**config.mk**
```make
export PLATFORM = ihp-sg13g2
export DESIGN_NAME = ps2_key_decoder
export DESIGN_NICKNAME = d
export VERILOG_FILES = /design/src/rtl/ps2_key_decoder.sv
export SDC_FILE = /design/constraint.sdc
export NUM_CORES = 1
export LEC_CHECK = 0
export BUFFER_PORTS_ARGS = -buffer_cell sg13g2_buf_2
export CAP_MARGIN = 20
export CORE_UTILIZATION = 40
export DETAILED_ROUTE_END_ITERATION = 16
export GPL_ROUTABILITY_DRIVEN = 0
export PLACE_DENSITY_LB_ADDON = 0.25
export SYNTH_ARGS = -nofsm -noshare
export SYNTH_HDL_FRONTEND = slang
export SYNTH_SLANG_ARGS = --single-unit
export TNS_END_PERCENT = 1
```
**constraint.sdc**
```tcl
create_clock -name clk -period 1.63 [get_ports clk]
set_input_delay 0.326 -clock clk [delete_from_list [all_inputs] [get_ports clk]]
set_output_delay 0.326 -clock clk [all_outputs]
set_load 0.01 [all_outputs]
```
**src/rtl/ps2_key_decoder.sv**
```systemverilog
// ps2_key_decoder
//   Takes the make/break event levels and scancode from the PS/2 frame
//   receiver, which runs in the ps2_clk domain. Synchronises the events
//   into clk, tracks shift / caps lock / E0-extended state, translates
//   scancode set 2 make codes to ASCII and queues the characters in a
//   FIFO behind a valid/ready handshake.
//
// Ports
//   clk            system clock, at least 8x the PS/2 clock rate
//   reset          synchronous, active-high reset
//   key_down_in    make-event level (ps2_clk domain)
//   key_up_in      break-event level (ps2_clk domain)
//   key_in         scancode, stable while either event level is high
//   ascii_ready    consumer accepts the FIFO head
//   ascii_valid    FIFO not empty
//   ascii_data     FIFO head character (0 while empty)
//   shift_active   left or right shift currently held
//   caps_lock      caps lock toggle state
//   fifo_count     current FIFO occupancy
//   fifo_overflow  sticky: a character was dropped on a full FIFO
module ps2_key_decoder #(
    parameter int FIFO_DEPTH  = 8,
    parameter int SYNC_STAGES = 2
) (
    input  logic                          clk,
    input  logic                          reset,
    input  logic                          key_down_in,
    input  logic                          key_up_in,
    input  logic [7:0]                    key_in,
    input  logic                          ascii_ready,
    output logic                          ascii_valid,
    output logic [7:0]                    ascii_data,
    output logic                          shift_active,
    output logic                          caps_lock,
    output logic [$clog2(FIFO_DEPTH):0]   fifo_count,
    output logic                          fifo_overflow
);

    localparam int PW = $clog2(FIFO_DEPTH);
    localparam int CW = PW + 1;

    localparam logic [7:0] CODE_EXT    = 8'hE0;
    localparam logic [7:0] CODE_LSHIFT = 8'h12;
    localparam logic [7:0] CODE_RSHIFT = 8'h59;
    localparam logic [7:0] CODE_CAPS   = 8'h58;

    // Returns {hit, character}. Letters are case-flipped by shift XOR caps;
    // digits only respond to shift.
    function automatic logic [8:0] map_code(input logic [7:0] code,
                                            input logic       shift,
                                            input logic       caps);
        logic [7:0] lc;
        logic [7:0] ch;
        logic       hit;
        lc  = 8'h00;
        ch  = 8'h00;
        hit = 1'b1;
        case (code)
            8'h1C: lc = "a";  8'h32: lc = "b";  8'h21: lc = "c";
            8'h23: lc = "d";  8'h24: lc = "e";  8'h2B: lc = "f";
            8'h34: lc = "g";  8'h33: lc = "h";  8'h43: lc = "i";
            8'h3B: lc = "j";  8'h42: lc = "k";  8'h4B: lc = "l";
            8'h3A: lc = "m";  8'h31: lc = "n";  8'h44: lc = "o";
            8'h4D: lc = "p";  8'h15: lc = "q";  8'h2D: lc = "r";
            8'h1B: lc = "s";  8'h2C: lc = "t";  8'h3C: lc = "u";
            8'h2A: lc = "v";  8'h1D: lc = "w";  8'h22: lc = "x";
            8'h35: lc = "y";  8'h1A: lc = "z";
            8'h16: ch = shift ? "!" : "1";
            8'h1E: ch = shift ? "@" : "2";
            8'h26: ch = shift ? "#" : "3";
            8'h25: ch = shift ? "$" : "4";
            8'h2E: ch = shift ? "%" : "5";
            8'h36: ch = shift ? "^" : "6";
            8'h3D: ch = shift ? "&" : "7";
            8'h3E: ch = shift ? "*" : "8";
            8'h46: ch = shift ? "(" : "9";
            8'h45: ch = shift ? ")" : "0";
            8'h29: ch = 8'h20;
            8'h5A: ch = 8'h0D;
            8'h66: ch = 8'h08;
            8'h0D: ch = 8'h09;
            8'h76: ch = 8'h1B;
            default: hit = 1'b0;
        endcase
        if (lc != 8'h00) begin
            ch = (shift ^ caps) ? (lc - 8'h20) : lc;
        end
        return {hit, ch};
    endfunction

    // ------------------------------------------------------------------
    // Event synchronisers and rising-edge detection
    // ------------------------------------------------------------------
    logic [SYNC_STAGES-1:0] down_sync;
    logic [SYNC_STAGES-1:0] up_sync;
    logic                   down_prev;
    logic                   up_prev;
    logic                   down_rise;
    logic                   up_rise;

    assign down_rise = down_sync[SYNC_STAGES-1] & ~down_prev;
    assign up_rise   = up_sync[SYNC_STAGES-1]   & ~up_prev;

    // NOTE: sequential state uses non-blocking assignments so every register
    // samples its inputs from before the edge, independent of statement order.
    always_ff @(posedge clk) begin
        if (reset) begin
            down_sync <= '0;
            up_sync   <= '0;
            down_prev <= 1'b0;
            up_prev   <= 1'b0;
        end else begin
            down_sync <= {down_sync[SYNC_STAGES-2:0], key_down_in};
            up_sync   <= {up_sync[SYNC_STAGES-2:0], key_up_in};
            down_prev <= down_sync[SYNC_STAGES-1];
            up_prev   <= up_sync[SYNC_STAGES-1];
        end
    end

    // Registered event. key_in is stable while the source level is high,
    // and the level has been high for SYNC_STAGES cycles by now.
    logic       ev_down;
    logic       ev_up;
    logic [7:0] ev_code;

    always_ff @(posedge clk) begin
        if (reset) begin
            ev_down <= 1'b0;
            ev_up   <= 1'b0;
            ev_code <= 8'h00;
        end else begin
            ev_up   <= up_rise;
            ev_down <= down_rise & ~up_rise;   // a simultaneous break wins
            if (down_rise || up_rise) begin
                ev_code <= key_in;
            end
        end
    end

    // ------------------------------------------------------------------
    // Modifier tracking and character generation
    // ------------------------------------------------------------------
    logic       lshift, rshift, caps_held, ext;
    logic       lshift_n, rshift_n, caps_lock_n, caps_held_n, ext_n;
    logic       push;
    logic [8:0] mapped;

    assign shift_active = lshift | rshift;
    // Uses modifier state from before this event.
    assign mapped       = map_code(ev_code, shift_active, caps_lock);

    // NOTE: every combinational output is defaulted first so no path
    // through the branches can leave a value held, which would infer a latch.
    always_comb begin
        lshift_n    = lshift;
        rshift_n    = rshift;
        caps_lock_n = caps_lock;
        caps_held_n = caps_held;
        ext_n       = ext;
        push        = 1'b0;
        if (ev_down && ev_code == CODE_EXT) begin
            ext_n = 1'b1;
        end else if ((ev_down || ev_up) && ext) begin
            ext_n = 1'b0;                      // extended key: swallowed whole
        end else if (ev_up) begin
            case (ev_code)
                CODE_LSHIFT: lshift_n    = 1'b0;
                CODE_RSHIFT: rshift_n    = 1'b0;
                CODE_CAPS:   caps_held_n = 1'b0;
                default:     ;
            endcase
        end else if (ev_down) begin
            case (ev_code)
                CODE_LSHIFT: lshift_n = 1'b1;
                CODE_RSHIFT: rshift_n = 1'b1;
                CODE_CAPS: begin
                    // Typematic repeats arrive while caps_held is set.
                    if (!caps_held) begin
                        caps_lock_n = ~caps_lock;
                        caps_held_n = 1'b1;
                    end
                end
                default: push = mapped[8];
            endcase
        end
    end

    always_ff @(posedge clk) begin
        if (reset) begin
            lshift    <= 1'b0;
            rshift    <= 1'b0;
            caps_lock <= 1'b0;
            caps_held <= 1'b0;
            ext       <= 1'b0;
        end else begin
            lshift    <= lshift_n;
            rshift    <= rshift_n;
            caps_lock <= caps_lock_n;
            caps_held <= caps_held_n;
            ext       <= ext_n;
        end
    end

    // ------------------------------------------------------------------
    // Character FIFO
    // ------------------------------------------------------------------
    logic [7:0]    mem [FIFO_DEPTH];
    logic [PW-1:0] wr_ptr;
    logic [PW-1:0] rd_ptr;
    logic [CW-1:0] count;
    logic          full;
    logic          pop;
    logic          do_push;

    assign full        = (count == CW'(FIFO_DEPTH));
    assign ascii_valid = (count != '0);
    assign pop         = ascii_valid & ascii_ready;
    // A pop in the same cycle frees the slot, so a full FIFO still accepts.
    assign do_push     = push & (~full | pop);
    assign fifo_count  = count;
    assign ascii_data  = ascii_valid ? mem[rd_ptr] : 8'h00;

    always_ff @(posedge clk) begin
        if (reset) begin
            wr_ptr        <= '0;
            rd_ptr        <= '0;
            count         <= '0;
            fifo_overflow <= 1'b0;
        end else begin
            if (do_push) wr_ptr <= wr_ptr + PW'(1);
            if (pop)     rd_ptr <= rd_ptr + PW'(1);
            count <= count + CW'(do_push) - CW'(pop);
            if (push && full && !pop) fifo_overflow <= 1'b1;
        end
    end

    // NOTE: the storage array has no reset; only entries between the
    // pointers are ever read, and ascii_data is forced to 0 while empty.
    always_ff @(posedge clk) begin
        if (do_push) mem[wr_ptr] <= mapped[7:0];
    end

endmodule
```
[After elaboration in Yosys (flattened, before gate mapping)]
Memory sizes are Yosys's and may differ from the RTL's. A register that Yosys moved wholly into a read port is not among the register bits.
Index checks and enable logic that the tools add are counted.
Word-level totals
  flip-flop bits (word level): 32
  latch bits: 0
  memory bits (writable): 64
  ROM bits: 0
  input port bits: 13
  output and inout bits: 16
  logic and storage cells: 141
  memories: 1
Operators by class
  add/subtract/negate cells: 5
  $mul: 0
  div/mod/pow operators: 0
  order comparisons: 0
  equality and inequality tests: 46
  shift operators: 0
  mux-type cells: 39
  bitwise gates (word level): 17
  reduce and logical (&&, ||, !) cells: 17
Memory list
  mem: depth 8, bits a word 8, rd ports 1, clocked after memory_dff 1, wr ports 1, RTL line 207  | logic [7:0] mem [FIFO_DEPTH];
Operators by type and width (count)
  $eq A8 B6 Y1 const B: 23
  $pmux W7 S26: 1
  $pmux W7 S15: 1
  $eq A8 B7 Y1 const B: 12
  $eq A8 B5 Y1 const B: 8
  $reduce_or A41 Y1: 1
  $mux W5: 8
  $mux W8: 3
  $mux W1: 22
  $mux W7: 2
  $reduce_and A4 Y1: 3
  $not A1 Y1: 9
  $eq A8 B4 Y1 const B: 1
  $eq A8 B8 Y1 const B: 1
  $reduce_bool A8 Y1: 1
  $sub A8 B6 Y8 const B: 1
  $add A3 B1 Y3 const B: 2
  $mux W3: 2
  $reduce_and A6 Y1: 1
  $and A1 B1 Y1: 5
  $add A4 B1 Y4: 1
  $eq A4 B4 Y1 const B: 1
  $logic_and A1 B1 Y1: 4
  $reduce_bool A2 Y1: 2
  other kinds (7): 9

[Longest topological paths before layout]
Gate-level depths: netlist of run 1.
  depth in word-level cells: 11
  gate-level depth with buffers: 13
  gate-level depth less buffers: 8

[Least setup slack after synthesis of run 1]
Ideal clock, no wire load.
  kind: flip-flop to flip-flop
  from: register ev_code[7]
  to: memory mem[2][0]
  library setup time: 0.122 ns
  arrival: 1.595 ns
  data required time: 1.508 ns
  slack: -0.087 ns
  stages on the path, launching flop included: 14
  path buffers: 5
  path through: dfrbpq_1 > buf_16 > or2_1 > buf_8 > buf_16 > nor3_2 > a221oi_1 > nand4_1 > nor4_2 > nor3_2 > buf_8 > nand3_1 > buf_8 > mux2_1
Between the ends
  longest elaborated chain between the ends: 11
  elaborated cells between the ends (all ways): 63
Ends and longest elaborated chain
  start, declared: RTL line 124  | logic [7:0] ev_code;
  start signal, assigned: RTL line 135  | ev_code <= key_in;
  $eq A8 B7 Y1 (tied with other cells): RTL line 58  | case (code)
  $reduce_or A41 Y1 (no source line)
  $mux W1: RTL line 58
  $mux W1: RTL line 173  | case (ev_code)
  $mux W1: RTL line 172  | end else if (ev_down) begin
  $mux W1: RTL line 165  | end else if (ev_up) begin
  $mux W1: RTL line 163  | end else if ((ev_down || ev_up) && ext) begin
  $mux W1: RTL line 161  | if (ev_down && ev_code == CODE_EXT) begin
  $and A1 B1 Y1: RTL line 219  | assign do_push = push & (~full | pop);
  $mux W1: RTL line 240  | if (do_push) mem[wr_ptr] <= mapped[7:0];
  $mux W1 (not written as such): RTL line 240
  end, declared: RTL line 207
Several ways; a longest one is shown, not always the timed one.

[Worst setup path in the final report of run 1]
  from: register ev_code[1]
  to: memory mem[3][3]
The elaborated chain is that of the path after synthesis.

==> results.py, run 1 <==
metrics = {
    "timing": {
        "rsz0062_at_grt": "yes",
        "fin_crit_ns": 1.79,
        "max_freq_mhz": 557,
        "timing.hold.ws_ns": 0.178,
        "final_max_slew_viol_count": 0,
        "clock_skew_ns": 0.00912,
        "finalHoldViolations": 0,
        "setup_viol": 64,
        "finalCritPeriodShare_pct": 110,
        "slew_headroom_pct": 79.9,
        "drv_fanout": 1,
        "worst_pin_slew_ns": 0.504,
        "setup_ws_ns": -0.165,
    },
    "worst_setup_path": {
        "crit_arrival_ns": 1.97,
        "path_class": "reg2reg",
        "worstPathRequired_ns": 1.80,
        "endpoint_kind": "register",
        "critPathLaunchType": "register",
        "cp_max_fo": 7,
    },
    "cells_and_area": {
        "fin_nets": 788,
        "synthToLayoutAreaGrowth_pct": 22.7,
        "utilization_pct": 50.6,
        "layout_common_cells": "buf_1, tiehi, dfrbpq_1",
        "antennaDiodeCount": 0,
        "layout_commonest_cell": "buf_1",
        "layout.cells.non_filler": 788,
        "fillers": 1395,
        "multi_input_area_um2": 4760,
        "drive_above_1_share_pct": 15.0,
        "final_area_um2": 12400,
        "seq_area_um2": 4470,
    },
    "cts": {
        "cts_max_level": 4,
        "cts-root-buf": "buf_8",
        "postCtsHoldBufs": 0,
        "cts_max_path_buffers": 2,
        "cts_tree": "done",
        "cts_num_sinks": 91,
        "cts.clk_slew.worst_paths_ns": 0.03,
        "clock_latency_ns": 0.30,
        "numCtsBuffers": 17,
    },
    "synthesis": {
        "synth_area_um2": 10100,
        "yosysWarnings": 1,
        "synth_comb_area_leader": "simple AND/OR/NAND/NOR gates",
        "synthMuxAreaShare_pct": 17.3,
        "syn_inst": 546,
        "ys_seq_area_share_pct": 44.0,
        "ys_types": 42,
        "yosysTopAreaCell": "dfrbpq_1",
        "synth-xor-area-share_pct": 1.15,
        "synth_top_area_share_pct": 44.0,
        "yosys-top-cells-area": "dfrbpq_1, mux2_1, mux4_1, buf_8, nor2_1",
        "synthSimpleGateAreaFrac_pct": 21.6,
        "ys_ff_latch": 91,
        "synth.avg_cell_area_um2": 18.5,
        "synth_compound_area_share_pct": 6.68,
    },
    "placement": {
        "portBuffers": 27,
        "dp_hpwl_um": 14300,
        "dpl.cell_count": 746,
        "dpl-instance-area_um2": 11400,
    },
    "routing": {
        "drc_errors": 0,
        "via_count": 4473,
        "ant_nets": 0,
        "drt_wl_total_um": 18700,
        "drt-metal2-wl_um": 9600,
        "metal3_wirelength_um": 8280,
        "wl_metal4_um": 864,
        "drtPass1Iterations": 4,
        "routedWlPerCell_um": 23.8,
        "viasPerCell": 5.68,
        "dr.first_iter.drc_count": 254,
    },
    "die": {
        "start_util_pct": 41.2,
        "rows": 41,
        "core_area_um2": 24500,
        "die_w_um": 194,
        "n_tap_cell": 0,
        "pin_count": 29,
        "dieArea_um2": 37700,
        "die_height_um": 194,
    },
    "grt": {
        "grt_pass1_wl_um": 30000,
        "grt_usage_pct": 6.99,
        "grt_pass1_vias": 4768,
        "grt_overflow": 0,
        "grt_max_degree": 17,
        "antenna_found_initial": 0,
    },
    "power": {
        "peakVddDrop_mv": 10.4,
        "leakage_uw": 0.830,
        "power_per_cell_area_nw_per_um2": 451,
        "power.total_uw": 5600,
    },
    "outcome": {
        "status": "complete, but fails checks",
        "violations": "fanout limit, setup timing",
    },
    "hold_path": {
        "hp-class": "in2reg",
    },
    "flow_run": {
        "maxCapViolations": 0,
    },
}
sequential cells by signal (all words and copies together), names as in the netlist, named ones only:
signal	flops
caps_held	1
caps_lock	1
down_prev	1
down_sync	2
ev_code	8
ev_down	1
ev_up	1
ext	1
fifo_count	4
fifo_overflow	1
lshift	1
mem	56
rd_ptr	3
rshift	1
up_prev	1
up_sync	2
wr_ptr	3
where the power goes:
| part | switching [uW] | internal, uW |
|---|---|---|
| registers | 11.5 | 3050 |
| clock network | 708 | 1550 |
| logic | 166 | 120 |
| total | 885 | 4720 |
routing by layer:
layer	global-route usage [%]	vias up	share of wire (%)
Metal5	0	-	0.032
Metal4	0.236	2	4.6
Metal3	11.3	124	44
Metal2	17.0	1973	51
Metal1	-	2374	-
cells by family (layout without fill, tap and decap cells):
group / Yosys count / count (layout)
AOI/OAI and AO/OA: 67 / 67
and+or+nand+nor: 230 / 230
DFF: 91 / 91
other: 2 / 92
xor gates and xnor gates: 8 / 8
buffers and inverters: 67 / 219
muxes: 81 / 81
through the flow:
| stage | setup TNS, ns | worst slack [ns] |
|---|---|---|
| final | -7.99 | -0.165 |
| after global routing | -14.32 | -0.287 |
| after CTS | -5.78 | -0.127 |
| after detailed placement | -9.39 | -0.179 |
| after global placement | -8.39 | -0.162 |
| after floorplan | -1.02 | -0.0291 |
layout make-up:
cell class | instances | share of cell area (%)
inverter | 14 | 0.628
clock inverter | 5 | 0.219
multi-input combinational | 386 | 38.3
sequential | 91 | 36.0
timing repair buffer | 173 | 12.8
clock buffer | 27 | 6.62
tie | 92 | 5.38
cells in the mapped netlist, drive strengths merged:
cell and instances:
dfrbpq 91, inv 14, nand2 32, nor2 46, xnor2 4, xor2 4
or2 6, a21o 7, mux4 14, nor4 10, nor3 15, and2 21
nand3b 6, or3 6, nand2b 26, tiehi 1, a21oi 18, nand4 15
nor2b 21, a22oi 12, or4 2, mux2 67, buf 53, tielo 1
nand3 17, and4 4, and3 3, a221oi 4, o21ai 26
critical path: stages, from the launching register on:
cell      delay (ns)
dfrbpq_2        0.21
buf_1           0.11
nand2b_2        0.12
nor4_1          0.26
nor3_2          0.11
nand4_1         0.08
nor4_2          0.08
nor3_2          0.14
buf_1           0.11
and4_1          0.19
buf_8           0.10
mux2_1          0.15
final timing paths:
check / start / to / slack, ns / cells past startpoint
max: ev_code[1] / mem[3][3] / -0.16 / 11
max reg2reg: ev_code[1] / mem[3][3] / -0.16 / 11
min: key_up_in / up_sync[0] / 0.18 / 2
min reg2reg: up_prev / ev_up / 0.25 / 1
repair_timing:
action,CTS,global route
gates cloned,0,0
setup buffers,7,4
resized for setup,12,21
pin swaps,11,9
setup endpoints to repair,66,71
Note: power is estimated with default switching activity, not from simulation.
==> run 2, diff against run 1 <==
- MAX_ROUTING_LAYER: not set -> Metal4
==> run 2 against run 1 <==
Net effect: global-route usage is 2.7 points higher; core utilization stayed put; fmax is 0.56% higher; combinational power hardly changed; the flow still finishes with violations (fanout limit, setup timing); critical path type unchanged; largest power group unchanged; sequential power hardly changed.
==> results.py, run 2 (synthesis results as in run 1) <==
metrics = {
    "timing": {
        "final_max_slew_viol_count": 0,
        "finalHoldViolations": 0,
        "finalCritPeriodShare_pct": 109,
        "setup_ws_ns": -0.155,
        "drv_fanout": 1,
        "clock_skew_ns": 0.0119,
        "setup_tns_ns": -7.13,
        "slew_headroom_pct": 80.2,
        "fin_crit_ns": 1.78,
        "max_freq_mhz": 560,
        "setup_viol": 63,
        "worst_pin_slew_ns": 0.497,
        "rsz0062_at_grt": "yes",
    },
    "cts": {
        "cts_max_level": 4,
        "cts_num_sinks": 91,
        "numCtsBuffers": 17,
        "cts.clk_slew.worst_paths_ns": 0.03,
        "clock_latency_ns": 0.30,
        "cts-root-buf": "buf_8",
        "cts_tree": "done",
        "cts_max_path_buffers": 2,
    },
    "placement": {
        "portBuffers": 27,
        "dpl.cell_count": 746,
        "dp_hpwl_um": 14300,
    },
    "worst_setup_path": {
        "crit_arrival_ns": 1.96,
        "reg2reg_depth": 11,
        "worstPathRequired_ns": 1.80,
        "endpoint_kind": "register",
        "r2r_slack_ns": -0.15,
        "path_class": "reg2reg",
        "cp_max_fo": 7,
        "critPathLaunchType": "register",
    },
    "routing": {
        "ant_nets": 0,
        "drc_errors": 0,
        "drtPass1Iterations": 4,
        "viasPerCell": 5.66,
        "dr.first_iter.drc_count": 275,
        "drt_wl_total_um": 18800,
        "via_count": 4464,
        "routedWlPerCell_um": 23.9,
    },
    "cells_and_area": {
        "seq_area_um2": 4470,
        "layout_common_cells": "buf_1, tiehi, dfrbpq_1",
        "synthToLayoutAreaGrowth_pct": 22.7,
        "fillers": 1395,
        "layout_commonest_cell": "buf_1",
        "regMostFlops": "mem",
        "antennaDiodeCount": 0,
        "utilization_pct": 50.6,
        "multi_input_area_um2": 4760,
        "fin_nets": 788,
        "largest_reg_flops": 56,
        "drive_above_1_share_pct": 15.0,
        "layout.cells.non_filler": 788,
    },
    "power": {
        "power_per_cell_area_nw_per_um2": 451,
        "power.total_uw": 5610,
        "peakVddDrop_mv": 10.4,
        "leakage_uw": 0.830,
    },
    "hold_path": {
        "hold_depth": 2,
        "hp-class": "in2reg",
    },
    "die": {
        "n_tap_cell": 0,
        "pin_count": 29,
        "dieArea_um2": 37700,
        "die_height_um": 194,
        "rows": 41,
        "die_w_um": 194,
        "core_area_um2": 24500,
        "start_util_pct": 41.2,
    },
    "outcome": {
        "status": "complete, but fails checks",
        "violations": "fanout limit, setup timing",
    },
    "grt": {
        "grt_overflow": 0,
        "antenna_found_initial": 0,
        "grt_usage_pct": 9.67,
        "grt_pass1_wl_um": 30000,
        "grt_pass1_vias": 4772,
        "grt_max_degree": 17,
    },
    "flow_run": {
        "maxCapViolations": 0,
    },
}
==> run 2: cell counts in the layout (fill, tap and decap cells not counted) <==
Identical to the previous run, type by type.
==> run 2: critical path, stage by stage (launching register included) <==
cell	delay [ns]
dfrbpq_2	0.22
buf_1	0.11
nand2b_2	0.12
nor4_1	0.26
nor3_2	0.11
nand4_1	0.08
nor4_2	0.08
nor3_2	0.13
buf_1	0.11
and4_1	0.19
buf_8	0.10
mux2_1	0.15
==> run 2: area by class of cell <==
type | count | area share, %
sequential | 91 | 36.0
multi-input combinational | 386 | 38.3
clock inverter | 5 | 0.219
tie | 92 | 5.38
clock buffer | 27 | 6.62
inverter | 14 | 0.628
timing repair buffer | 173 | 12.8
==> run 2: final timing paths <==
check                                  from            to
worst min register to register      up_prev         ev_up
worst min-delay path            key_down_in  down_sync[0]
worst max register to register   ev_code[1]     mem[3][3]
worst max-delay path             ev_code[1]     mem[3][3]
==> run 2: metal layers <==
| metal | vias up | routed length, um | global-route usage, % |
|---|---|---|---|
| Metal1 | 2374 | - | - |
| Metal2 | 1963 | 9720 | 17.0 |
| Metal3 | 127 | 8230 | 11.3 |
| Metal4 | 0 | 879 | 0.319 |
| Metal5 | - | 0 | - |
==> run 2: what timing repair did <==
action                                  CTS  global route
setup buffers                             7             4
hold buffers                              0             0
resized for setup                        12            21
pin swaps                                11             9
endpoints found under the setup margin   66            71
==> run 2: power by group <==
group	total [uW]	internal (uW)	switching (uW)
clock network	2260	1550	709
registers	3060	3050	11.5
logic	287	120	166
total	5610	4720	887
==> run 2: stage by stage <==
stage	instance area [um^2]	worst slack [ns]	hold WS (ns)
after CTS	12300	-0.127	0.156
after detailed placement	11400	-0.179	0.240
after global routing	12400	-0.286	0.159
after floorplan	10800	-0.0291	0.227
final	12400	-0.155	0.180
after global placement	11400	-0.162	0.236
